==> src/rtl/prog_alu_sequencer.sv <==
// prog_alu_sequencer: a loadable program memory stepped by a fetch/execute/writeback
// FSM. Each instruction drives a WIDTH-bit ALU that feeds an accumulator and
// {N,C,Z} flags. The FSM also handles jumps, halt, illegal-opcode detection and
// a step watchdog.
module prog_alu_sequencer #(
  parameter int WIDTH     = 8,
  parameter int DEPTH     = 16,
  parameter int MAX_STEPS = 255
) (
  input  logic                       fast_clk,
  input  logic                       rst,
  input  logic                       prog_we,
  input  logic [$clog2(DEPTH)-1:0]   prog_addr,
  input  logic [5+2*WIDTH-1:0]       prog_data,
  input  logic                       start,
  output logic                       busy,
  output logic                       done,
  output logic [1:0]                 err,
  output logic [$clog2(DEPTH)-1:0]   pc,
  output logic [WIDTH-1:0]           in_a,
  output logic [WIDTH-1:0]           in_b,
  output logic [4:0]                 opcode,
  output logic [WIDTH-1:0]           res,
  output logic [2:0]                 flags,
  output logic [7:0]                 steps,
  output logic                       led
);
  localparam int AW = $clog2(DEPTH);
  localparam int IW = 5 + 2*WIDTH;
  localparam logic [31:0] MAX_STEPS_U = MAX_STEPS;

  localparam logic [4:0] OP_NOP  = 5'd0;
  localparam logic [4:0] OP_ADD  = 5'd1;
  localparam logic [4:0] OP_SUB  = 5'd2;
  localparam logic [4:0] OP_AND  = 5'd3;
  localparam logic [4:0] OP_OR   = 5'd4;
  localparam logic [4:0] OP_XOR  = 5'd5;
  localparam logic [4:0] OP_NOT  = 5'd6;
  localparam logic [4:0] OP_SHL  = 5'd7;
  localparam logic [4:0] OP_SHR  = 5'd8;
  localparam logic [4:0] OP_CMP  = 5'd9;
  localparam logic [4:0] OP_ACC  = 5'd10;
  localparam logic [4:0] OP_JZ   = 5'd11;
  localparam logic [4:0] OP_JNZ  = 5'd12;
  localparam logic [4:0] OP_JMP  = 5'd13;
  localparam logic [4:0] OP_HALT = 5'd31;

  typedef enum logic [2:0] {S_IDLE, S_FETCH, S_EXEC, S_WB, S_HALT} state_t;

  state_t            state_q, state_d;
  logic [AW-1:0]     pc_q, pc_d;
  logic [WIDTH-1:0]  in_a_q, in_a_d, in_b_q, in_b_d;
  logic [4:0]        opcode_q, opcode_d;
  logic [WIDTH-1:0]  res_q, res_d;
  logic [2:0]        flags_q, flags_d;
  logic [7:0]        steps_q, steps_d;
  logic [1:0]        err_q, err_d;
  logic              done_q, done_d;
  logic              led_q, led_d;
  logic [WIDTH-1:0]  alu_res_q, alu_res_d;
  logic              alu_c_q, alu_c_d;

  logic [IW-1:0]     mem [DEPTH];
  logic [IW-1:0]     instr;
  logic [WIDTH-1:0]  alu_r;
  logic              alu_c;
  logic [WIDTH:0]    wide;
  logic [7:0]        steps_inc;
  logic              legal;
  logic              taken;

  assign instr = mem[pc_q];
  assign busy  = (state_q == S_FETCH) || (state_q == S_EXEC) || (state_q == S_WB);
  assign legal = (opcode_q <= OP_JMP) || (opcode_q == OP_HALT);

  // Program memory: written only while the sequencer is parked; never reset.
  always_ff @(posedge fast_clk) begin
    if (prog_we && !busy) mem[prog_addr] <= prog_data;
  end

  // ALU: result and carry/borrow for the currently latched instruction.
  always_comb begin
    alu_r = '0;
    alu_c = 1'b0;
    wide  = '0;
    case (opcode_q)
      OP_ADD: begin
        wide  = {1'b0, in_a_q} + {1'b0, in_b_q};
        alu_r = wide[WIDTH-1:0];
        alu_c = wide[WIDTH];
      end
      OP_SUB, OP_CMP: begin
        wide  = {1'b0, in_a_q} - {1'b0, in_b_q};
        alu_r = wide[WIDTH-1:0];
        alu_c = wide[WIDTH];
      end
      OP_AND: alu_r = in_a_q & in_b_q;
      OP_OR:  alu_r = in_a_q | in_b_q;
      OP_XOR: alu_r = in_a_q ^ in_b_q;
      OP_NOT: alu_r = ~in_a_q;
      OP_SHL: begin
        // Extra top bit catches the last bit shifted out.
        wide  = {1'b0, in_a_q} << in_b_q[2:0];
        alu_r = wide[WIDTH-1:0];
        alu_c = wide[WIDTH];
      end
      OP_SHR: begin
        // Extra bottom bit catches the last bit shifted out.
        wide  = {in_a_q, 1'b0} >> in_b_q[2:0];
        alu_r = wide[WIDTH:1];
        alu_c = wide[0];
      end
      OP_ACC: begin
        wide  = {1'b0, res_q} + {1'b0, in_a_q};
        alu_r = wide[WIDTH-1:0];
        alu_c = wide[WIDTH];
      end
      default: begin
        alu_r = '0;
        alu_c = 1'b0;
      end
    endcase
  end

  // Sequencer next-state: fetch, execute, writeback, halt and watchdog.
  always_comb begin
    state_d   = state_q;
    pc_d      = pc_q;
    in_a_d    = in_a_q;
    in_b_d    = in_b_q;
    opcode_d  = opcode_q;
    res_d     = res_q;
    flags_d   = flags_q;
    steps_d   = steps_q;
    err_d     = err_q;
    alu_res_d = alu_res_q;
    alu_c_d   = alu_c_q;
    steps_inc = (steps_q == 8'hFF) ? steps_q : steps_q + 8'd1;
    taken     = (opcode_q == OP_JMP) ||
                ((opcode_q == OP_JZ)  &&  flags_q[0]) ||
                ((opcode_q == OP_JNZ) && !flags_q[0]);
    case (state_q)
      S_IDLE, S_HALT: begin
        if (start) begin
          state_d = S_FETCH;
          pc_d    = '0;
          res_d   = '0;
          flags_d = '0;
          steps_d = '0;
          err_d   = 2'd0;
        end
      end
      S_FETCH: begin
        opcode_d = instr[IW-1 -: 5];
        in_a_d   = instr[2*WIDTH-1 -: WIDTH];
        in_b_d   = instr[WIDTH-1:0];
        state_d  = S_EXEC;
      end
      S_EXEC: begin
        if (legal) begin
          alu_res_d = alu_r;
          alu_c_d   = alu_c;
          state_d   = S_WB;
        end else begin
          err_d   = 2'd1;
          state_d = S_HALT;
        end
      end
      S_WB: begin
        steps_d = steps_inc;
        if (((opcode_q >= OP_ADD) && (opcode_q <= OP_SHR)) || (opcode_q == OP_ACC)) begin
          res_d = alu_res_q;
        end
        if (((opcode_q >= OP_ADD) && (opcode_q <= OP_ACC))) begin
          flags_d = {alu_res_q[WIDTH-1], alu_c_q, (alu_res_q == '0)};
        end
        if (opcode_q == OP_HALT) begin
          state_d = S_HALT;
        end else begin
          pc_d = taken ? in_a_q[AW-1:0] : pc_q + AW'(1);
          if ({24'd0, steps_inc} >= MAX_STEPS_U) begin
            err_d   = 2'd2;
            state_d = S_HALT;
          end else begin
            state_d = S_FETCH;
          end
        end
      end
      default: state_d = S_IDLE;
    endcase
    done_d = (state_d == S_HALT) && (state_q != S_HALT);
    led_d  = led_q ^ done_d;
  end

  // State and datapath registers; reset aborts a run with no done pulse.
  always_ff @(posedge fast_clk or posedge rst) begin
    if (rst) begin
      state_q   <= S_IDLE;
      pc_q      <= '0;
      in_a_q    <= '0;
      in_b_q    <= '0;
      opcode_q  <= '0;
      res_q     <= '0;
      flags_q   <= '0;
      steps_q   <= '0;
      err_q     <= 2'd0;
      done_q    <= 1'b0;
      led_q     <= 1'b0;
      alu_res_q <= '0;
      alu_c_q   <= 1'b0;
    end else begin
      state_q   <= state_d;
      pc_q      <= pc_d;
      in_a_q    <= in_a_d;
      in_b_q    <= in_b_d;
      opcode_q  <= opcode_d;
      res_q     <= res_d;
      flags_q   <= flags_d;
      steps_q   <= steps_d;
      err_q     <= err_d;
      done_q    <= done_d;
      led_q     <= led_d;
      alu_res_q <= alu_res_d;
      alu_c_q   <= alu_c_d;
    end
  end

  assign done   = done_q;
  assign err    = err_q;
  assign pc     = pc_q;
  assign in_a   = in_a_q;
  assign in_b   = in_b_q;
  assign opcode = opcode_q;
  assign res    = res_q;
  assign flags  = flags_q;
  assign steps  = steps_q;
  assign led    = led_q;
endmodule

==> config.mk <==
export PLATFORM = asap7
export DESIGN_NAME = prog_alu_sequencer
export DESIGN_NICKNAME = d
export VERILOG_FILES = /design/src/rtl/prog_alu_sequencer.sv
export SDC_FILE = /design/constraint.sdc
export NUM_CORES = 1
export LEC_CHECK = 0
export ABC_AREA = 1
export BUFFER_PORTS_ARGS = -buffer_cell BUFx2_ASAP7_75t_R
export CAP_MARGIN = 20
export CORE_ASPECT_RATIO = 1.2
export CORE_UTILIZATION = 34
export CORNER = WC
export DETAILED_ROUTE_END_ITERATION = 7
export PLACE_DENSITY = 0.51
export RECOVER_POWER = 25
export SYNTH_ARGS = -nofsm -noshare
export SYNTH_HDL_FRONTEND = slang
export SYNTH_SLANG_ARGS = --single-unit
==> constraint.sdc <==
# times in ps, capacitances in fF
create_clock -name fast_clk -period 680 [get_ports fast_clk]
set_clock_uncertainty 15 [all_clocks]
set_input_delay 34 -clock fast_clk [delete_from_list [all_inputs] [get_ports fast_clk]]
set_output_delay 34 -clock fast_clk [all_outputs]
set_load 5 [all_outputs]
==> results of run 1 <==
synth_stat cells, drive strengths merged:
| master | instances | share of area |
|---|---|---|
| AO221 | 2 | 0.00096 |
| OR3 | 34 | 0.0098 |
| AND4 | 3 | 0.0010 |
| BUF | 174 | 0.056 |
| DFFHQN | 336 | 0.32 |
| FA | 5 | 0.0034 |
| NOR2 | 518 | 0.15 |
| OA21 | 102 | 0.034 |
| AO21 | 439 | 0.13 |
| INV | 160 | 0.025 |
| DFFASRHQN | 60 | 0.075 |
| AOI221 | 1 | 0.00067 |
| XNOR2 | 6 | 0.0032 |
| OAI21 | 91 | 0.035 |
| AOI211 | 2 | 0.0011 |
| OR4 | 1 | 0.00034 |
| AO22 | 7 | 0.0030 |
| OA22 | 1 | 0.00048 |
| TIEHI | 1 | 0.00014 |
| AND2 | 28 | 0.0084 |
| OA211 | 2 | 0.00077 |
| AO32 | 45 | 0.017 |
| OR5 | 1 | 0.00038 |
| NAND2 | 152 | 0.044 |
| OAI22 | 3 | 0.0014 |
| NAND3 | 19 | 0.010 |
| OR2 | 4 | 0.0011 |
| AND3 | 14 | 0.0040 |
| XOR2 | 16 | 0.0084 |
| AOI21 | 105 | 0.040 |
| NOR3 | 9 | 0.0052 |
| AOI22 | 22 | 0.011 |
| MAJ | 2 | 0.00086 |
stage by stage:
stage / area [sq um] / cells
floorplan: 307 / 2424
global placement: 311 / 2695
detailed placement: 311 / 2695
CTS: 326 / 2815
global route: 326 / 2815
finish: 326 / 2815
power by group:
part / switching, uW / total [uW] / internal, uW
clock: 192 / 423 / 231
combinational: 686 / 1360 / 677
sequential: 235 / 1270 / 1040
flip-flops by register name, indices dropped and copies added, names as in the netlist:
register / flops
res: 8
opcode: 5
led: 1
state_q: 3
alu_res_q: 8
pc: 4
alu_c_q: 1
flags: 3
steps: 8
done: 1
mem: 336
in_b: 8
err: 2
in_a: 8
worst max path at each step:
stage	from	end	slack, ps	depth (start not counted)
floorplan	in_b[1]$_DFFE_PP0P_	alu_res_q[7]$_DFFE_PP0P_	55	13
global placement	in_a[1]$_DFFE_PP0P_	alu_res_q[6]$_DFFE_PP0P_	93	13
detailed placement	in_a[1]$_DFFE_PP0P_	alu_res_q[6]$_DFFE_PP0P_	91	13
CTS	state_q[0]$_DFF_PP0_	mem[15][16]$_DFFE_PP_	61	8
global route	state_q[0]$_DFF_PP0_	mem[15][16]$_DFFE_PP_	53	8
finish	in_b[0]$_DFFE_PP0P_	alu_res_q[6]$_DFFE_PP0P_	81	13
cell families (layout without fill, tap and decap cells):
logic type / count (synthesis) / after routing
other cells: 1 / 60
simple gates: 783 / 783
flops: 396 / 396
fa+ha+maj: 7 / 7
xor+xnor: 22 / 22
compound gates: 822 / 822
buf+inv: 334 / 422
routing by layer:
| metal | global-route usage | up-vias |
|---|---|---|
| M3 | 0.183 | 929 |
| M7 | 0 | - |
| M5 | 0.0132 | 0 |
| M2 | 0.208 | 11800 |
| M4 | 0.0134 | 82 |
| M6 | 0 | 0 |
| M1 | - | 8008 |
repair_timing:
item,in CTS,in global routing
hold buffers,77,0
setup buffers,0,0
endpoints found under the hold margin,377,0
critical path, delay by kind of cell, from the launching register on:
family | cells | cell delay (ps)
buf+inv | 2 | 74
flops | 1 | 114
fa+ha+maj | 2 | 74
compound gates | 4 | 95
simple gates | 5 | 185
final cells by class:
cell class | instances | area [sq um] | area share
timing repair buffer | 219 | 17.0 | 0.0522
clock inverter | 4 | 0.321 | 0.000985
multi-input combinational | 1634 | 159 | 0.489
sequential | 396 | 121 | 0.371
clock buffer | 39 | 9.62 | 0.0296
tie | 60 | 2.62 | 0.00806
inverter | 160 | 7.39 | 0.0227
tap | 303 | 8.84 | 0.0271
==> flow_metrics.py, run 1 <==
metrics = {
    "clock_network": {
        "htree_levels": 1,
        "ctsRootBufferMaster": "BUFx8",
        "insertion_delay_ps": 138,
        "cts-buffers-inserted": 24,
        "cts_max_path_buffers": 3,
        "cts_tree": "done",
        "cts_sinks": 396,
        "cts.clk_slew.worst_paths_ps": 24,
    },
    "critical_path": {
        "r2r_cells": 13,
        "timing.rr.end": "alu_res_q[6]$_DFFE_PP0P_",
        "required_ps": 765,
        "reg2reg_from": "in_b[0]$_DFFE_PP0P_",
        "cp_max_fo": 8,
        "timing_worst_setup_path_type": "reg -> reg",
        "slowest_stage": "DFFASRHQNx1",
        "cp-start-kind": "register",
        "slowest_delay_ps": 114,
        "crit_arrival_ps": 684,
        "reg2reg_setup_slack_ps": 81,
        "crit_chain": "INVx3 -> NAND2x1 -> NAND3x1 -> AND2x2 -> FAx1 -> INVx1 -> MAJx2 -> OAI21x1 -> AOI21x1 -> OAI21x1 -> NAND3x1 -> NOR2x1 -> AOI21x1",
        "cp-end-kind": "register",
    },
    "yosys": {
        "ys_types": 47,
        "synth-xor-area-share": 0.0116,
        "synth_seq_cells": 396,
        "postSynthCellCount": 2365,
        "synth_comb_area_leader": "compound AO/OA/AOI/OAI gates",
        "synth-simple-area-share": 0.235,
        "syn-cell-area_sq_um": 305,
        "syn_avg_cell_area_sq_um": 0.129,
        "ys_warn_count": 1,
        "synth_compound_area_frac": 0.272,
        "synth_adder_area_share": 0.00421,
        "ys_seq_area_frac": 0.396,
    },
    "cells_and_area": {
        "num-fill-cells": 4330,
        "layout_commonest_cell": "NOR2x1",
        "diodes": 0,
        "fin_nets": 2529,
        "post-route-util": 0.366,
        "area_growth_pct": 6.93,
        "final_cell_mix": "NOR2x1 (512), AO21x1 (439), DFFHQNx1 (336)",
        "drive_gt1_frac": 0.180,
    },
    "min_path": {
        "min_path_cells": 4,
        "hp-start": "prog_data[17]",
        "min_to": "mem[10][17]$_DFFE_PP_",
        "hold_path_class": "in -> reg",
    },
    "pwr": {
        "p_leak_uw": 3.52,
        "ir_drop_mv": 4.59,
        "power_density_nw_per_um2": 9400,
        "p_total_uw": 3060,
    },
    "floorplan": {
        "ioPinCount": 78,
        "fp.dieH_um": 34.8,
        "start_util": 0.342,
        "dieArea_sq_um": 1020,
        "rows": 121,
        "coreArea_sq_um": 891,
        "die_w_um": 29.3,
    },
    "placement": {
        "finalWeightedCongestion": 0.570,
        "dp_worst_setup_slack_ps": 91.4,
        "port_buffers": 77,
        "dpl.hpwl_um": 4940,
    },
    "routing": {
        "m4_length_um": 506,
        "vias": 20800,
        "dr.pass1.iters": 3,
        "top_layer_used": "M5",
        "wl_per_cell_um": 2.67,
        "drtAntennaViolNets": 0,
        "drt-m2-wl_um": 3130,
        "drt-initial-drc-count": 315,
        "viasPerCell": 7.39,
        "route.m3.wl_um": 3740,
        "remaining_drc_errors": 0,
        "routed_wl_um": 7520,
    },
    "job": {
        "drv_cap": 0,
    },
    "run_status": {
        "outcome": "complete, but fails checks",
        "violations": "max-slew violations",
    },
    "global_routing": {
        "grt_max_degree": 63,
        "first_global_vias": 18600,
        "gr-total-overflow": 0,
        "grtUsageTotal": 0.0864,
        "grt_pass1_wl_um": 11100,
    },
    "sta": {
        "hold_viol_final": 0,
        "whs_ps": 5.12,
        "fin_crit_ps": 599,
        "fin_crit_sh": 0.880,
        "fmax_mhz": 1670,
        "rsz0062_at_grt": "false",
        "setup_violations": 0,
        "relSlewSlack": -0.219,
        "tns_ps": 0,
        "drv_slew": 23,
        "setup_ws_ps": 81.3,
        "worstMarginPinSlew_ps": 390,
    },
}
Power figures use the tool's default switching activity.
==> run 2, diff against run 1 <==
BUFFER_PORTS_ARGS = -buffer_cell BUFx4_ASAP7_75t_R   (was -buffer_cell BUFx2_ASAP7_75t_R)
REMOVE_ABC_BUFFERS = 1   (was default)
==> flow_metrics.py, run 2 (synthesis gave the netlist of run 1 again) <==
metrics = {
    "cells_and_area": {
        "final_cell_mix": "NOR2x1 (512), AO21x1 (439), DFFHQNx1 (336)",
        "diodes": 0,
        "ff_latch_area_sq_um": 121,
        "largest_reg_flops": 336,
        "multi_input_area_sq_um": 159,
        "design_area_sq_um": 328,
        "fin_nets": 2509,
        "area_growth_pct": 7.70,
        "layout_commonest_cell": "NOR2x1",
        "largest-register": "mem",
        "num-fill-cells": 4317,
        "drive_gt1_frac": 0.175,
    },
    "floorplan": {
        "fp.dieH_um": 34.8,
        "rows": 121,
        "start_util": 0.342,
        "ioPinCount": 78,
        "coreArea_sq_um": 891,
        "dieArea_sq_um": 1020,
        "die_w_um": 29.3,
    },
    "sta": {
        "fin_crit_ps": 616,
        "worstMarginPinSlew_ps": 377,
        "setup_violations": 0,
        "relSlewSlack": -0.178,
        "fin_crit_sh": 0.906,
        "hold_viol_final": 0,
        "rsz0062_at_grt": "false",
        "whs_ps": 7.70,
        "tns_ps": 0,
        "drv_slew": 130,
        "fmax_mhz": 1620,
    },
    "clock_network": {
        "cts.clk_slew.worst_paths_ps": 28,
        "ctsRootBufferMaster": "BUFx8",
        "cts-buffers-inserted": 24,
        "insertion_delay_ps": 141,
        "cts_tree": "done",
        "cts_max_path_buffers": 3,
        "htree_levels": 1,
        "cts-resized-gates": 0,
        "cts_sinks": 396,
    },
    "critical_path": {
        "reg2reg_from": "state_q[0]$_DFF_PP0_",
        "cp-start-kind": "register",
        "reg2reg_setup_slack_ps": 64,
        "crit_arrival_ps": 723,
        "slowest_delay_ps": 158,
        "cp-end-kind": "register",
        "required_ps": 787,
        "crit_chain": "NAND2x1 -> AO21x1 -> OR3x1 -> NOR2x1 -> BUFx2 -> NOR2x1 -> AO21x1",
        "path_buf_inv": 1,
        "r2r_cells": 7,
        "critPathTopFamily": "simple AND/OR/NAND/NOR gates",
        "timing.rr.end": "mem[2][14]$_DFFE_PP_",
        "timing_worst_setup_path_type": "reg -> reg",
        "cp_max_fo": 42,
        "slowest_stage": "BUFx2",
    },
    "routing": {
        "drt-m2-wl_um": 3100,
        "vias": 20600,
        "route.m3.wl_um": 3890,
        "dr.pass1.iters": 4,
        "routed_wl_um": 7650,
        "remaining_drc_errors": 0,
        "wl_per_cell_um": 2.73,
        "drtAntennaViolNets": 0,
        "m4_length_um": 488,
        "viasPerCell": 7.38,
        "drt-initial-drc-count": 388,
    },
    "run_status": {
        "outcome": "complete, but fails checks",
        "violations": "max-slew violations",
    },
    "min_path": {
        "min_path_cells": 4,
        "hold_path_class": "in -> reg",
        "hp-start": "prog_data[18]",
        "min_to": "mem[8][18]$_DFFE_PP_",
    },
    "global_routing": {
        "gr-total-overflow": 0,
        "grtUsageTotal": 0.0882,
        "grt_max_degree": 53,
        "grt_pass1_wl_um": 11300,
        "first_global_vias": 18800,
    },
    "placement": {
        "port_buffers": 77,
        "placed_area_sq_um": 313,
        "finalWeightedCongestion": 0.590,
        "dpl.hpwl_um": 4870,
    },
    "pwr": {
        "p_total_uw": 3090,
        "power_density_nw_per_um2": 9420,
        "ir_drop_mv": 3.86,
        "p_leak_uw": 3.63,
    },
    "job": {
        "drv_cap": 0,
    },
}
[run 2: changes by cell type in the layout (fill, tap and decap cells not counted), sizes merged]
| cell | before | now |
|---|---|---|
| BUF | 258 | 234 |
| INV | 164 | 167 |
| CKINVDC | 0 | 2 |
[run 2: area by class of cell]
type	instances	share of cell area
Sequential cell	396	0.368
Inverter	160	0.0228
Tie cell	60	0.00800
Timing Repair Buffer	199	0.0553
Clock buffer	35	0.0295
Multi-Input combinational cell	1634	0.485
Clock inverter	9	0.00413
Tap cell	303	0.0269
[run 2: metal layers]
layer / vias to the layer above / part of all wire / global-route usage
M7: - / 0 / 0
M6: 0 / 0 / 0
M5: 0 / 0.022 / 0.0154
M4: 98 / 0.064 / 0.0128
M3: 849 / 0.51 / 0.190
M2: 11700 / 0.41 / 0.208
M1: 7969 / - / -
[run 2: timing repair]
action                                  4_1_cts  5_1_grt
endpoints found under the hold margin       379        0
setup buffers                                 0        0
hold buffers                                 58        0
endpoints found under the setup margin        0        0
[run 2: report_power, final]
group	total [uW]	switching, uW	internal, uW
combinational	1370	687	685
sequential	1270	232	1040
clock	446	203	242
[run 2: per-stage QoR]
step / utilization / std cells / setup slack [ps]
floorplan: - / 2250 / -1212
global placement: 0.352 / 2694 / 81.9
detailed placement: 0.352 / 2694 / 82.4
CTS: 0.369 / 2796 / 83.3
global route: 0.368 / 2796 / 39.4
finish: 0.368 / 2796 / 63.7
[run 2: worst max-delay path by stage]
stage / cells past startpoint / from / slack [ps] / to
after floorplan: 7 / pc[0]$_DFFE_PP0P_ / -1212 / in_a[1]$_DFFE_PP0P_
after global placement: 12 / in_b[2]$_DFFE_PP0P_ / 82 / alu_res_q[6]$_DFFE_PP0P_
after detailed placement: 12 / in_b[2]$_DFFE_PP0P_ / 82 / alu_res_q[6]$_DFFE_PP0P_
after CTS: 12 / in_b[2]$_DFFE_PP0P_ / 83 / alu_res_q[6]$_DFFE_PP0P_
after global routing: 7 / state_q[0]$_DFF_PP0_ / 39 / mem[0][6]$_DFFE_PP_
final: 7 / state_q[0]$_DFF_PP0_ / 64 / mem[2][14]$_DFFE_PP_
[run 2: worst reg2reg max path: stages (launching register included)]
cell and delay (ps):
DFFASRHQNx1 102, NAND2x1 31, AO21x1 56, OR3x1 74
NOR2x1 22, BUFx2 158, NOR2x1 100, AO21x1 44
==> run 3, diff against run 2 <==
BUFFER_PORTS_ARGS = default   (was -buffer_cell BUFx4_ASAP7_75t_R)
CORE_MARGIN = 1.2   (was default)
DONT_BUFFER_PORTS = 1   (was default)
PLACE_DENSITY = 0.5   (was 0.51)
==> flow_metrics.py, run 3 (synthesis gave the netlist of run 1 again) <==
metrics = {
    "run_status": {
        "outcome": "complete, but fails checks",
        "violations": "max-slew violations",
    },
    "clock_network": {
        "cts-buffers-inserted": 24,
        "htree_levels": 1,
        "cts_sinks": 396,
        "cts_max_path_buffers": 3,
        "ctsRootBufferMaster": "BUFx8",
        "insertion_delay_ps": 138,
        "cts_tree": "done",
        "cts.clk_slew.worst_paths_ps": 23,
    },
    "pwr": {
        "p_int_uw": 1950,
        "pwr-share-seq": 0.415,
        "p_comb_frac": 0.445,
        "p_switching_uw": 1110,
        "ir_drop_mv": 4.65,
        "power_density_nw_per_um2": 9440,
        "pwr-share-clk": 0.140,
        "p_total_uw": 3070,
        "swShare": 0.363,
        "p_leak_uw": 3.49,
    },
    "global_routing": {
        "first_global_vias": 18500,
        "global_route.usage.m3": 0.187,
        "grt_pass1_wl_um": 11100,
        "grtUsageTotal": 0.0848,
        "top_usage_layer": "M2",
        "grt_max_degree": 55,
        "gr-usage-m2": 0.196,
        "gr-usage-m4": 0.0157,
        "gr-total-overflow": 0,
    },
    "floorplan": {
        "coreArea_sq_um": 884,
        "rows": 120,
        "ioPinCount": 78,
        "fp.dieH_um": 35.2,
        "start_util": 0.345,
        "die_w_um": 29.7,
        "dieArea_sq_um": 1050,
    },
    "cells_and_area": {
        "final_cell_mix": "NOR2x1 (511), AO21x1 (439), DFFHQNx1 (336)",
        "fin_nets": 2515,
        "area_growth_pct": 6.76,
        "ff_latch_area_sq_um": 121,
        "design_area_sq_um": 325,
        "largest-register": "mem",
        "multi_input_area_sq_um": 159,
        "largest_reg_flops": 336,
        "diodes": 0,
        "num-fill-cells": 4343,
        "drive_gt1_frac": 0.176,
        "layout_commonest_cell": "NOR2x1",
    },
    "routing": {
        "drt-initial-drc-count": 323,
        "remaining_drc_errors": 0,
        "routed_wl_um": 7580,
        "drtAntennaViolNets": 0,
        "viasPerCell": 7.35,
        "wl_per_cell_um": 2.71,
        "vias": 20600,
        "dr.pass1.iters": 3,
    },
    "sta": {
        "relSlewSlack": -0.117,
        "fin_crit_ps": 608,
        "whs_ps": 7.77,
        "fmax_mhz": 1640,
        "worstMarginPinSlew_ps": 357,
        "setup_violations": 0,
        "rsz0062_at_grt": "false",
        "fin_crit_sh": 0.894,
        "hold_viol_final": 0,
        "drv_slew": 43,
        "setup_ws_ps": 71.9,
    },
    "min_path": {
        "hold_path_class": "in -> reg",
    },
    "placement": {
        "finalWeightedCongestion": 0.582,
        "dp_worst_setup_slack_ps": 81.4,
        "placed_area_sq_um": 305,
        "port_buffers": 0,
        "dpl.hpwl_um": 4880,
    },
    "critical_path": {
        "cp-start-kind": "register",
        "cp_max_fo": 9,
        "timing_worst_setup_path_type": "reg -> reg",
        "crit_arrival_ps": 689,
        "cp-end-kind": "register",
        "required_ps": 761,
    },
    "job": {
        "drv_cap": 0,
    },
}
## run 3: changes by cell type in the layout (fill, tap and decap cells not counted), sizes merged
cell and delta:
BUF +7, CKINVDC -1, INV -2
## run 3: layout make-up
| type | count | share of cell area |
|---|---|---|
| Tie cell | 60 | 0.00807 |
| Clock inverter | 6 | 0.00220 |
| Timing Repair Buffer | 205 | 0.0491 |
| Tap cell | 301 | 0.0270 |
| Inverter | 160 | 0.0232 |
| Clock buffer | 36 | 0.0295 |
| Sequential cell | 396 | 0.371 |
| Multi-Input combinational cell | 1634 | 0.490 |
## run 3: path summary, 6_finish.rpt
| path | from | end | cells past startpoint | slack (ps) |
|---|---|---|---|---|
| worst max-delay path | opcode[3]$_DFFE_PP0P_ | res[1]$_DFFE_PP0P_ | 9 | 72 |
| worst min-delay path | prog_data[3] | mem[12][3]$_DFFE_PP_ | 4 | 8 |
| worst max register to register | opcode[3]$_DFFE_PP0P_ | res[1]$_DFFE_PP0P_ | 9 | 72 |
| worst min register to register | alu_res_q[6]$_DFFE_PP0P_ | res[6]$_DFFE_PP0P_ | 1 | 67 |
| max in group asynchronous | rst | in_a[4]$_DFFE_PP0P_ | 6 | 524 |
| min in group asynchronous | rst | steps[4]$_DFFE_PP0P_ | 5 | 14 |
## run 3: through the flow
step | TNS (ps) | util | cells
after global placement | 0 | 0.345 | 2615
after detailed placement | 0 | 0.345 | 2615
after CTS | 0 | 0.368 | 2798
after global routing | 0 | 0.368 | 2798
final | 0 | 0.368 | 2798
after floorplan | -26708 | - | 2250
## run 3: worst max-delay path: stages, from the launching register on
cell	delay, ps
DFFASRHQNx1	149
INVx1	96
NAND2x2	60
NOR2x2	34
AND2x4	49
INVx4	22
AND2x4	31
AND2x2	60
OAI21x1	28
OAI21x1	17
## run 3: layer usage
layer  part of all wire  wire length (um)
M7                    0                 0
M4                0.066               499
M5                0.013                98
M3                 0.52              3910
M2                 0.41              3070
M6                    0                 0
## run 3: what timing repair did
action | CTS | global route
hold buffers | 141 | 0
setup buffers | 0 | 0
endpoints found under the hold margin | 392 | 0
resized for setup | 0 | 0
## run 3: power by group through the flow
stage                     Clock (uW)  Sequential [uW]  Combinational [uW]
after CTS                        437             1280                1370
after global placement             0             1290                1310
after global routing             454             1290                1440
after floorplan                    0             1300                1160
final                            430             1270                1360
after detailed placement           0             1290                1320
